`src/rtl/psi_pkg.sv`:
```
// Shared definitions for the PSI MAC accelerator and its APB feeder:
// register offsets and the feeder FSM state encoding.
package psi_pkg;

    localparam logic [11:0] PSI_OFF_INBUFFER  = 12'h000;
    localparam logic [11:0] PSI_OFF_WBUFFER_0 = 12'h004;
    localparam logic [11:0] PSI_OFF_OUT       = 12'h008;

    typedef enum logic [2:0] {
        StIdle,
        StCfgSetup,
        StCfgAccess,
        StWrSetup,
        StWrAccess,
        StRdSetup,
        StRdAccess,
        StOutHold
    } psi_feeder_state_t;

endpackage

```
`src/rtl/psi_sample_fifo.sv`:
```
// Small 8-bit sample FIFO with registered occupancy count; DEPTH must be a power of 2.
module psi_sample_fifo #(
    parameter int unsigned DEPTH = 4
) (
    input  logic       clk,
    input  logic       rst,
    input  logic       push,
    input  logic [7:0] push_data,
    input  logic       pop,
    output logic       full,
    output logic       empty,
    output logic [7:0] head
);

    localparam int unsigned AW = (DEPTH > 1) ? $clog2(DEPTH) : 1;

    logic [7:0]    mem [DEPTH];
    logic [AW-1:0] wr_ptr;
    logic [AW-1:0] rd_ptr;
    logic [AW:0]   count;
    logic          do_push;
    logic          do_pop;

    assign full    = (count == (AW + 1)'(DEPTH));
    assign empty   = (count == '0);
    assign head    = mem[rd_ptr];
    assign do_push = push && !full;
    assign do_pop  = pop && !empty;

    // Pointers wrap naturally because DEPTH is a power of 2.
    always_ff @(posedge clk or posedge rst) begin
        if (rst) begin
            wr_ptr <= '0;
            rd_ptr <= '0;
            count  <= '0;
        end else begin
            if (do_push) wr_ptr <= wr_ptr + AW'(1);
            if (do_pop)  rd_ptr <= rd_ptr + AW'(1);
            if (do_push && !do_pop)      count <= count + (AW + 1)'(1);
            else if (do_pop && !do_push) count <= count - (AW + 1)'(1);
        end
    end

    always_ff @(posedge clk) begin
        if (do_push) mem[wr_ptr] <= push_data;
    end

endmodule

```
`src/rtl/apb_psi_feeder.sv`:
```
// APB master feeding samples and tap weights to the PSI MAC accelerator and returning results.
// Build option: define PSI_FEEDER_WARMUP_EN to drop the first two partial-window results after reset.
module apb_psi_feeder
    import psi_pkg::*;
#(
    parameter int unsigned                APB_ADDR_WIDTH = 12,
    parameter int unsigned                FIFO_DEPTH     = 4,
    parameter logic [APB_ADDR_WIDTH-1:0] BASE_ADDR      = '0
) (
    input  logic                      HCLK,
    input  logic                      HRESET,
    input  logic [7:0]                s_data_i,
    input  logic                      s_valid_i,
    output logic                      s_ready_o,
    input  logic [23:0]               w_data_i,
    input  logic                      w_load_i,
    output logic [31:0]               res_data_o,
    output logic                      res_valid_o,
    input  logic                      res_ready_i,
    output logic                      err_o,
    output logic [APB_ADDR_WIDTH-1:0] PADDR,
    output logic [31:0]               PWDATA,
    output logic                      PWRITE,
    output logic                      PSEL,
    output logic                      PENABLE,
    input  logic [31:0]               PRDATA,
    input  logic                      PREADY,
    input  logic                      PSLVERR
);

    localparam logic [APB_ADDR_WIDTH-1:0] ADDR_IN  = BASE_ADDR + APB_ADDR_WIDTH'(PSI_OFF_INBUFFER);
    localparam logic [APB_ADDR_WIDTH-1:0] ADDR_W   = BASE_ADDR + APB_ADDR_WIDTH'(PSI_OFF_WBUFFER_0);
    localparam logic [APB_ADDR_WIDTH-1:0] ADDR_OUT = BASE_ADDR + APB_ADDR_WIDTH'(PSI_OFF_OUT);

    psi_feeder_state_t state;
    logic              pend;
    logic [23:0]       wpend;
    logic              fifo_full;
    logic              fifo_empty;
    logic [7:0]        fifo_head;
    logic              push;
    logic              pop;
`ifdef PSI_FEEDER_WARMUP_EN
    logic [1:0]        warm_cnt;
`endif

    assign s_ready_o = !fifo_full;
    assign push      = s_valid_i && s_ready_o;
    assign pop       = (state == StWrAccess) && PREADY;

    psi_sample_fifo #(
        .DEPTH(FIFO_DEPTH)
    ) u_fifo (
        .clk      (HCLK),
        .rst      (HRESET),
        .push     (push),
        .push_data(s_data_i),
        .pop      (pop),
        .full     (fifo_full),
        .empty    (fifo_empty),
        .head     (fifo_head)
    );

    always_ff @(posedge HCLK or posedge HRESET) begin
        if (HRESET) begin
            state       <= StIdle;
            pend        <= 1'b0;
            wpend       <= '0;
            PADDR       <= '0;
            PWDATA      <= '0;
            PWRITE      <= 1'b0;
            PSEL        <= 1'b0;
            PENABLE     <= 1'b0;
            res_data_o  <= '0;
            res_valid_o <= 1'b0;
            err_o       <= 1'b0;
`ifdef PSI_FEEDER_WARMUP_EN
            warm_cnt    <= '0;
`endif
        end else begin
            if (w_load_i) begin
                pend  <= 1'b1;
                wpend <= w_data_i;
            end
            if (PSEL && PENABLE && PREADY && PSLVERR) err_o <= 1'b1;

            case (state)
                StIdle: begin
                    if (pend) begin
                        state   <= StCfgSetup;
                        PSEL    <= 1'b1;
                        PENABLE <= 1'b0;
                        PWRITE  <= 1'b1;
                        PADDR   <= ADDR_W;
                        // A pulse in this very cycle is the latest value and must win.
                        PWDATA  <= {8'h0, w_load_i ? w_data_i : wpend};
                    end else if (!fifo_empty) begin
                        state   <= StWrSetup;
                        PSEL    <= 1'b1;
                        PENABLE <= 1'b0;
                        PWRITE  <= 1'b1;
                        PADDR   <= ADDR_IN;
                        PWDATA  <= {24'h0, fifo_head};
                    end
                end
                StCfgSetup: begin
                    state   <= StCfgAccess;
                    PENABLE <= 1'b1;
                    if (!w_load_i) pend <= 1'b0;
                end
                StCfgAccess: begin
                    if (PREADY) begin
                        state   <= StIdle;
                        PSEL    <= 1'b0;
                        PENABLE <= 1'b0;
                        PWRITE  <= 1'b0;
                    end
                end
                StWrSetup: begin
                    state   <= StWrAccess;
                    PENABLE <= 1'b1;
                end
                StWrAccess: begin
                    if (PREADY) begin
                        state   <= StRdSetup;
                        PENABLE <= 1'b0;
                        PWRITE  <= 1'b0;
                        PADDR   <= ADDR_OUT;
                        PWDATA  <= '0;
                    end
                end
                StRdSetup: begin
                    state   <= StRdAccess;
                    PENABLE <= 1'b1;
                end
                StRdAccess: begin
                    if (PREADY) begin
                        PSEL       <= 1'b0;
                        PENABLE    <= 1'b0;
                        res_data_o <= PRDATA;
`ifdef PSI_FEEDER_WARMUP_EN
                        if (warm_cnt < 2'd2) begin
                            warm_cnt <= warm_cnt + 2'd1;
                            state    <= StIdle;
                        end else begin
                            res_valid_o <= 1'b1;
                            state       <= StOutHold;
                        end
`else
                        res_valid_o <= 1'b1;
                        state       <= StOutHold;
`endif
                    end
                end
                StOutHold: begin
                    if (res_ready_i) begin
                        res_valid_o <= 1'b0;
                        state       <= StIdle;
                    end
                end
                default: state <= StIdle;
            endcase
        end
    end

endmodule

```
`config.mk`:
```
export PLATFORM = ihp-sg13g2
export DESIGN_NAME = apb_psi_feeder
export DESIGN_NICKNAME = d
export VERILOG_FILES = /design/src/rtl/psi_pkg.sv /design/src/rtl/psi_sample_fifo.sv /design/src/rtl/apb_psi_feeder.sv
export SDC_FILE = /design/constraint.sdc
export NUM_CORES = 1
export LEC_CHECK = 0
export BUFFER_PORTS_ARGS = -buffer_cell sg13g2_buf_1
export CORE_MARGIN = 24
export CORE_UTILIZATION = 45
export CTS_BUF_LIST = sg13g2_buf_4 sg13g2_buf_8
export DETAILED_ROUTE_END_ITERATION = 10
export PLACE_DENSITY = 0.73
export SLEW_MARGIN = 20
export SYNTH_ARGS = -nofsm -noshare
export SYNTH_HDL_FRONTEND = slang
export SYNTH_SLANG_ARGS = --single-unit
export TNS_END_PERCENT = 10
```
`constraint.sdc`:
```
create_clock -name HCLK -period 1.9 [get_ports HCLK]
set_input_delay 0.095 -clock HCLK [delete_from_list [all_inputs] [get_ports HCLK]]
set_output_delay 0.095 -clock HCLK [all_outputs]
set_load 0.005 [all_outputs]
```
==> results of run 1 <==
## per-layer routing
metal / routed length, um / share of wire (%)
Metal5: 0 / 0
Metal4: 366 / 1.6
Metal2: 12600 / 56
Metal3: 9680 / 43
## cell type report
cell class                      instances  area, um^2  area share [%]
Sequential cell                       130        6370            48.1
Multi-Input combinational cell        225        3140            23.7
Timing Repair Buffer                  218        2010            15.2
Clock buffer                           49        1160            8.73
Tie cell                               50         363            2.74
Inverter                               35         192            1.45
Clock inverter                          2        10.9          0.0822
## cell usage in the layout (no fill, tap or decap), drive strengths merged
cell type | netlist | routed
dfrbpq | 130 | 130
nor4 | 2 | 2
buf | 44 | 220
a22oi | 10 | 10
xnor2 | 2 | 2
nand2 | 30 | 30
a21o | 1 | 1
tiehi | 1 | 32
nand3b | 3 | 3
nor3 | 3 | 3
a21oi | 10 | 10
mux2 | 89 | 89
dlygate4sd3 | 0 | 47
xor2 | 3 | 3
or2 | 3 | 3
nor2 | 11 | 11
nand4 | 2 | 2
and3 | 1 | 1
and2 | 3 | 3
nand2b | 3 | 3
tielo | 1 | 18
nand3 | 1 | 1
inv | 35 | 37
a221oi | 1 | 1
mux4 | 8 | 8
or3 | 1 | 1
o21ai | 37 | 37
nor2b | 1 | 1
## path summary, 6_finish.rpt
check	startpoint	end	slack, ns
max	state[1]	res_data_o[16]	0.46
min	w_data_i[1]	wpend[1]	0.01
max reg2reg	state[1]	res_data_o[16]	0.46
min reg2reg	err_o	err_o	0.28
max in group asynchronous	HRESET	PWDATA[3]	1.21
min in group asynchronous	HRESET	wpend[9]	0.06
## registers in the layout, summed over array words and instances, names as in the netlist, 2 cells and up
signal and cells:
PWDATA 24, state 3, wpend 24, u_fifo.count 3, u_fifo.rd_ptr 2, u_fifo.wr_ptr 2
PADDR 2, res_data_o 32, u_fifo.mem 32
## worst max-delay path, cell delays in order (launching register included)
cell and delay, ns:
dfrbpq_1 0.25, and2_1 0.17, nor2b_1 0.35, buf_1 0.30, mux2_1 0.24
## stage by stage
step / worst slack [ns] / hold WS (ns)
3_3_place_gp: 0.547 / 0.271
5_1_grt: 0.377 / 0.00179
4_1_cts: 0.458 / 0.000616
6_report: 0.464 / 0.0120
3_5_place_dp: 0.469 / 0.275
2_1_floorplan: 0.741 / 0.212
## power groups by stage
stage                     Sequential [uW]  Combinational (uW)  Clock, uW
after detailed placement             5670                2100          0
after floorplan                      5510                1650          0
after global routing                 5750                2390       2950
after global placement               5620                2040          0
after CTS                            5650                2170       2800
final                                5670                2180       2790
## cells by family after synthesis
group           synth area share (%)
simple gates                    5.57
other cells                    0.141
compound gates                  5.58
buf+inv                         7.28
xor+xnor                       0.707
flops                           62.0
mux                             18.7
## timing repair
item,4_1_cts,5_1_grt
hold buffers,42,5
setup buffers,0,0
gates resized for setup,0,0
setup endpoints to repair,0,0
endpoints found under the hold margin,42,5
==> summary.md, run 1 <==
| Metric | Value |
|---|---|
| Status | finished with violations |
| Failing checks | fanout limit |
| Fin nets | 780 |
| CP endpoint kind | flip-flop |
| Worst hold path type | input port to flip-flop |
| Max Root-Sink Buffers | 3 |
| Final Hold Viols | 0 |
| Switching Share | 22.0% |
| Post-DR vias/cell | 5.69 |
| NetSw | 2340 uW |
| Post-route insts no fill | 709 |
| Util after Layout | about three fifths |
| N_taps | 0 |
| VDD IR max | 0.00526 V |
| Worst-Skew Late Latency | 0.30 ns |
| Clk_skew | ~0.0067 ns |
| Fill cells | 1080 |
| PortBufs | 134 |
| Metal3 Resource Use GR | 11.4% |
| Arr. time, crit path | 1.61 ns |
| Vert. Die Dim | about 200 um |
| Maximum clock rate | around 700 MHz |
| Sequential power share | between 50% and 60% |
| # DRC | 0 |
| GRT Total Usage | 7.49% |
| Die extent in x | 199 um |
| Post-DP Area | 0.0113 mm^2 |
| First-pass GRT wire length | 32700 um |
| TritonCTS clock tree | built |
| Crit path kind | flip-flop to flip-flop |
| Aggregate global routing overflow | 0 |
| Clock slew seen by the registers of the worst setup and hold paths | roughly 0.02 ns |
| Total Neg Setup Slack | 0 ns |
| Synthesized area | 0.0103 mm^2 |
| P_leak | 0.669 uW |
| Sequential-to-total area share from yosys stat | 62.0% |
| Warnings, synthesis | 1 |
| Top cells by count, synth | 130 x dfrbpq_1, 89 x mux2_1, 37 x o21ai_1 |
| Vias | 4037 |
| Antenna-violating nets left | 0 |
| Count of distinct cell types in the synthesized netlist | 36 |
| Comb pwr share | 20.5% |
| Worst-path fanout max | 8 |
| Final Cell Area | 0.0132 mm^2 |
| Most frequent cell after synthesis | dfrbpq_1 |
| Diode count | 0 |
| CP required | just over 2 ns |
| Area contributors post-synth | dfrbpq_1 62%, mux2_1 16%, o21ai_1 3.3%, mux4_1 3.0%, buf_8 2.3% |
| Placed Cells incl. Taps | 611 |
| Wire per inst | 31.9 um |
| WL final | about 23000 um |
| Slew headroom | 83.6% |
| Gp weighted congestion | 0.603 |
| Maximum number of pins on one net before global-route repair | 17 |
| Initial antenna violation count | 0 |
| Core ar. | around 0.022 mm^2 |
| Grt Metal2 use | slightly below 20% |
| Top cell type's share of synthesized area | 62.0% |
| Share of layout cells above drive strength 1 | 8.60% |
| DR pass1 iterations | 4 |
| Vias in the first global route | 4300 |
| Syn Area/Cell | 23.5 um^2 |
| Final HPWL DP | 15600 um |
| Row cnt | 39 |
| Cts bufs inserted | 49 |
| Pwr Total | 10600 uW |
| Root buffer cell | buf_8 |
| Minimum clock period | around 1.4 ns |
| Clock Power Share | a little over a quarter |
| Area delta synth->final | 29.0% |
| Max-Cap Viols | 0 |
| Leading area contributor after synthesis | dfrbpq_1 |
| DIE AREA | approximately 0.040 mm^2 |
| Unrepaired setup endpoints after global routing | no |
| Worst slew pin tran | 0.411 ns |
| Pint | 8290 uW |
| Yosys reg bits | 130 |
| IO Pins | about 150 |
| Grt peak-use layer | Metal2 |
| FF-to-FF path depth | 4 |
| CTS sink cnt | between 100 and 150 |
| Crit path launch type | flip-flop |
| Cells after Synth | 436 |
| H-Tree Depth | 5 |
| Hold Path Depth | 2 |
| Primary FF master, synth | dfrbpq_1 |
| Initial Utilization | 46.2% |
| Slew Limit Fails | 0 |
| Max-fanout violation count | 1 |
| # setup viols final | 0 |
| Final worst-path cycle share | 75.6% |
| Drt initial violations | 118 |
| Global routing usage on Metal4 | 0.124% |
| Power Dens Cells | 803 mW/mm^2 |
No activity file was read; power rests on OpenSTA's default activity.
==> inputs of run 2 (changes only) <==
- PLACE_DENSITY: 0.73 -> 0.7
- clock period: 1.9 -> 1.5 ns (I/O delays scaled with it)
==> run 2 against run 1 <==
Effect of this change: sequential share of layout area decreased by 1.0 points; sequential power increased by 26%; highest routed layer is now Metal5; fmax increased by 7.5%; critical path depth unchanged; setup slack got worse by 0.30 ns; total power increased by 27%; largest power group unchanged; the flow still finishes with violations (fanout limit); sequential cell count unchanged; register-to-register slack got worse by 0.30 ns; core utilization increased by 1.3 points; wire length decreased by 2.2%.
==> summary.md, run 2 (synthesis gave the netlist of run 1 again) <==
| Metric | Value |
|---|---|
| Post-route insts no fill | around 730 |
| IO Pins | 153 |
| Worst hold path type | input port to flip-flop |
| Slew headroom | 78.9% |
| Max Root-Sink Buffers | 3 |
| Root buffer cell | buf_8 |
| Worst-path fanout max | 8 |
| Cts bufs inserted | slightly below 50 |
| Final Cell Area | 0.0135 mm^2 |
| Highest Signal Layer | Metal5 |
| Antenna-violating nets left | 0 |
| Final worst-path cycle share | between 80% and 90% |
| Crit path largest cell delay | 0.34 ns |
| Hold Buf Count CTS | 56 |
| Unrepaired setup endpoints after global routing | no |
| First-pass GRT wire length | 33200 um |
| Area delta synth->final | 31.7% |
| # DRC | 0 |
| DIE AREA | 0.0396 mm^2 |
| Biggest regs | res_data_o: 32 flops, u_fifo.mem: 32 flops |
| Vias in the first global route | 4470 |
| Maximum number of pins on one net before global-route repair | 17 |
| Crit path kind | flip-flop to flip-flop |
| GRT Total Usage | 7.55% |
| Critical Path, Cell by Cell | and2_1 -> nor2b_1 -> buf_2 -> mux2_1 |
| Vert. Die Dim | 199 um |
| Setup bufs post-CTS | 0 |
| Maximum clock rate | 749 MHz |
| WL Metal2 | 12200 um |
| VDD IR max | 0.00662 V |
| Die extent in x | about 200 um |
| Max-Cap Viols | 0 |
| Final Hold Viols | 0 |
| Commonest non-fill, non-tap cell in the layout | buf_1 |
| TritonCTS clock tree | built |
| Metal3 WL post-DR | 9710 um |
| Core ar. | 0.0222 mm^2 |
| Metal4 Routed Length | approximately 180 um |
| Aggregate global routing overflow | 0 |
| Power Dens Cells | 998 mW/mm^2 |
| CP endpoint kind | flip-flop |
| CTS resizes | 0 |
| Vias | between 4000 and 5000 |
| Post-route setup slack | 0.164 ns |
| Post-DP Area | about 0.011 mm^2 |
| Status | finished with violations |
| WL final | 22100 um |
| Max-fanout violation count | 1 |
| Initial Utilization | 46.2% |
| Fin nets | 797 |
| Initial antenna violation count | 0 |
| Crit path launch type | flip-flop |
| CP max stage cell | nor2b_1 |
| Failing checks | fanout limit |
| Commonest non-fill, non-tap cells in the layout | 167 x buf_1, 130 x dfrbpq_1, 89 x mux2_1 |
| Diode count | 0 |
| Total Neg Setup Slack | 0 ns |
| N_taps | 0 |
| CP required | 1.68 ns |
| Worst slew pin tran | roughly 0.53 ns |
| P_leak | about 0.66 uW |
| DR pass1 iterations | 4 |
| Final HPWL DP | between 15000 and 20000 um |
| Row cnt | 39 |
| Slew Limit Fails | 0 |
| Post-DR vias/cell | 5.57 |
| Wire per inst | 30.4 um |
| Placed Cells incl. Taps | around 610 |
| Worst-Skew Late Latency | ~0.3 ns |
| Place WS | between 0.15 and 0.2 ns |
| CTS sink cnt | between 100 and 150 |
| Clk_skew | approximately 0.0059 ns |
| Gp weighted congestion | 0.582 |
| PortBufs | 134 |
| Drt initial violations | 139 |
| # setup viols final | 0 |
| Arr. time, crit path | 1.51 ns |
| H-Tree Depth | 5 |
| Minimum clock period | 1.34 ns |
| Share of layout cells above drive strength 1 | 8.82% |
| Clock slew seen by the registers of the worst setup and hold paths | 0.03 ns |
[run 2: changes by cell type in the layout (fill, tap and decap cells not counted), sizes merged]
| cell | delta |
|---|---|
| buf | +2 |
| dlygate4sd3 | +15 |
[run 2: critical path, delay by kind of cell (launching register included)]
kind	cells	cell delay, ns
buffers and inverters	1	0.25
DFF	1	0.25
muxes	1	0.21
and+or+nand+nor	2	0.50
[run 2: path summary, 6_finish.rpt]
path	from	endpoint	slack (ns)	cells after the start
min in group asynchronous	HRESET	wpend[13]	0.17	3
worst max register to register	state[1]	res_data_o[12]	0.16	4
max in group asynchronous	HRESET	res_data_o[8]	0.91	4
worst max-delay path	state[1]	res_data_o[12]	0.16	4
worst min register to register	err_o	err_o	0.28	1
worst min-delay path	s_data_i[1]	u_fifo.mem[2][1]	0.02	2
[run 2: power breakdown]
part           internal (uW)  total (uW)  switching (uW)
Clock                   2390        3540            1150
Combinational           1560        2810            1250
Sequential              6590        7140             550
Total                  10500       13500            2950
[run 2: area by class of cell]
class | count | area (um^2)
sequential | 130 | 6370
tie | 50 | 363
multi-input combinational | 225 | 3140
clock inverter | 2 | 10.9
inverter | 35 | 192
clock buffer | 49 | 1160
fill | 1036 | 8690
timing repair buffer | 235 | 2300
[run 2: through the flow]
stage / hold slack [ns] / util, % / power, uW
6_report: 0.0176 / 60.9 / 13500
4_1_cts: 0.000318 / 60.4 / 13500
2_1_floorplan: 0.192 / - / 9070
3_5_place_dp: 0.270 / 51.1 / 9870
5_1_grt: 0.00105 / 60.9 / 14100
3_3_place_gp: 0.266 / 51.1 / 9770
[run 2: metal layers]
metal   up-vias  global-route usage (%)
Metal1     2119                       -
Metal2     1875                    19.1
Metal3       48                    11.9
Metal4        2                       0
Metal5        -                       0
==> inputs of run 3 (changes only) <==
- CTS_CLUSTER_SIZE: default -> 5
- PLACE_DENSITY: 0.7 -> 0.73
- SLEW_MARGIN: 20 -> default
- clock period: 1.5 -> 1.2 ns (I/O delays scaled with it)
==> run 3 against run 2 <==
Effect of this change: the flow still finishes with violations (fanout limit); sequential power up 26%; fmax up 15%; global-route usage up 0.15 points; total power up 26%; sequential share of layout area down 0.88 points; cell area up 1.9%; clock-buffer cell count unchanged; highest routed layer is now Metal4.
==> summary.md, run 3 (synthesis gave the netlist of run 1 again) <==
| Metric | Value |
|---|---|
| Hold Buf Count CTS | 63 |
| Power Dens Cells | 1240 mW/mm^2 |
| TritonCTS clock tree | built |
| H-Tree Depth | 5 |
| Initial antenna violation count | 0 |
| Worst-path fanout max | 8 |
| Pwr Total | 17000 uW |
| Biggest regs | res_data_o: 32 flops, u_fifo.mem: 32 flops |
| Status | finished with violations |
| CP max stage cell | dfrbpq_1 |
| Critical Path, Cell by Cell | and2_1 -> nor2b_1 -> buf_8 -> buf_2 -> mux2_1 |
| Setup bufs post-CTS | 0 |
| Final HPWL DP | 16000 um |
| Pint | roughly 13000 uW |
| Crit path launch type | flip-flop |
| Maximum clock rate | 858 MHz |
| Final Hold Viols | 0 |
| Worst Path Buf+Inv | 2 |
| Hold Slack | 0.0193 ns |
| Max Root-Sink Buffers | 3 |
| DR pass1 iterations | 4 |
| PortBufs | 134 |
| Fill cells | 1031 |
| Maximum number of pins on one net before global-route repair | 17 |
| Row cnt | 39 |
| FF+latch area | 0.00637 mm^2 |
| Antenna-violating nets left | 0 |
| # DRC | 0 |
| Crit path depth | 5 |
| First-pass GRT wire length | around 34000 um |
| Wire per inst | 30.6 um |
| Hold Path Depth | 2 |
| GRT Total Usage | 7.71% |
| Drt initial violations | about 180 |
| Area delta synth->final | 34.2% |
| Cts bufs inserted | 49 |
| Diode count | 0 |
| Slew headroom | 90.8% |
| Minimum clock period | 1.17 ns |
| Failing checks | fanout limit |
| Metal4 Routed Length | 248 um |
| VDD IR max | 0.00872 V |
| Core ar. | 0.0222 mm^2 |
| Metal3 WL post-DR | 9830 um |
| Multi-input logic area | 0.00314 mm^2 |
| Root buffer cell | buf_8 |
| Die extent in x | 199 um |
| Crit path largest cell delay | 0.25 ns |
| Clock Power Share | 25.8% |
| Slew Limit Fails | 0 |
| Vias in the first global route | 4532 |
| Share of layout cells above drive strength 1 | 10.9% |
| Vias | 4106 |
| CTS sink cnt | 130 |
| DIE AREA | 0.0396 mm^2 |
| NetSw | roughly 3700 uW |
| CP required | roughly 1.4 ns |
| Comb pwr share | 21.5% |
| CTS resizes | 0 |
| IO Pins | 153 |
| Crit path kind | flip-flop to flip-flop |
| Clock slew seen by the registers of the worst setup and hold paths | 0.03 ns |
| Commonest non-fill, non-tap cells in the layout | 162 x buf_1, 130 x dfrbpq_1, 89 x mux2_1 |
| Fin nets | 811 |
| Highest Signal Layer | Metal4 |
| WL final | 22600 um |
| N_taps | 0 |
| Post-DR vias/cell | around 5.5 |
| Vert. Die Dim | ~200 um |
| Clk_skew | 0.00902 ns |
| Cell family with most CP delay | simple AND/OR/NAND/NOR gates |
| # setup viols final | 0 |
| FF-to-FF path depth | 5 |
| Initial Utilization | 46.2% |
| Switching Share | 21.9% |
| Final worst-path cycle share | 97.2% |
| Arr. time, crit path | between 1 and 1.5 ns |
| Aggregate global routing overflow | 0 |
| Commonest non-fill, non-tap cell in the layout | buf_1 |
| Unrepaired setup endpoints after global routing | no |
| Gp weighted congestion | 0.597 |
| P_leak | around 0.65 uW |
| Total Neg Setup Slack | 0 ns |
| Max-fanout violation count | 1 |
| Worst hold path type | input port to flip-flop |
| Sequential power share | 52.7% |
| Worst-Skew Late Latency | 0.30 ns |
| WL Metal2 | around 13000 um |
| Worst slew pin tran | approximately 0.23 ns |
| Max-Cap Viols | 0 |
| CP endpoint kind | flip-flop |
[run 3: cell count changes in the layout (fill, tap and decap cells not counted), sizes merged]
cell / before / now
buf: 222 / 234
dlygate4sd3: 62 / 64
[run 3: path summary, 6_finish.rpt]
kind / start / to / slack (ns)
worst min register to register: err_o / err_o / 0.28
worst max register to register: state[2] / res_data_o[20] / 0.03
worst max-delay path: state[2] / res_data_o[20] / 0.03
max in group asynchronous: HRESET / res_data_o[7] / 0.71
min in group asynchronous: HRESET / res_data_o[15] / 0.06
worst min-delay path: w_data_i[5] / wpend[5] / 0.02
[run 3: layer usage]
metal,up-vias,track usage (%)
Metal4,0,0.135
Metal5,-,0
Metal2,1909,19.7
Metal1,2146,-
Metal3,51,11.8
[run 3: power groups by stage]
stage / registers [uW] / logic, uW / clock network [uW]
4_1_cts: 8960 / 3670 / 4420
3_3_place_gp: 8910 / 3390 / 0
6_report: 8980 / 3660 / 4390
5_1_grt: 9110 / 4010 / 4630
2_1_floorplan: 8720 / 2610 / 0
3_5_place_dp: 8990 / 3500 / 0
[run 3: final cells by class]
type                    count  share of cell area [%]
tie cells                  50                    2.63
multi-input cells         225                    22.8
flip-flops and latches    130                    46.2
clock inverters             2                  0.0790
clock buffers              49                    8.38
repair buffers            249                    18.5
inverters                  35                    1.40
[run 3: per-stage QoR]
| step | setup slack, ns | area (um^2) | util [%] | std cells |
|---|---|---|---|---|
| 3_5_place_dp | 0.0679 | 11600 | 52.1 | 625 |
| 2_1_floorplan | 0.0756 | 10600 | - | 484 |
| 5_1_grt | 0.00565 | 13800 | 62.0 | 740 |
| 3_3_place_gp | 0.132 | 11600 | 52.1 | 625 |
| 6_report | 0.0340 | 13800 | 62.0 | 740 |
| 4_1_cts | 0.0538 | 13800 | 62.0 | 739 |
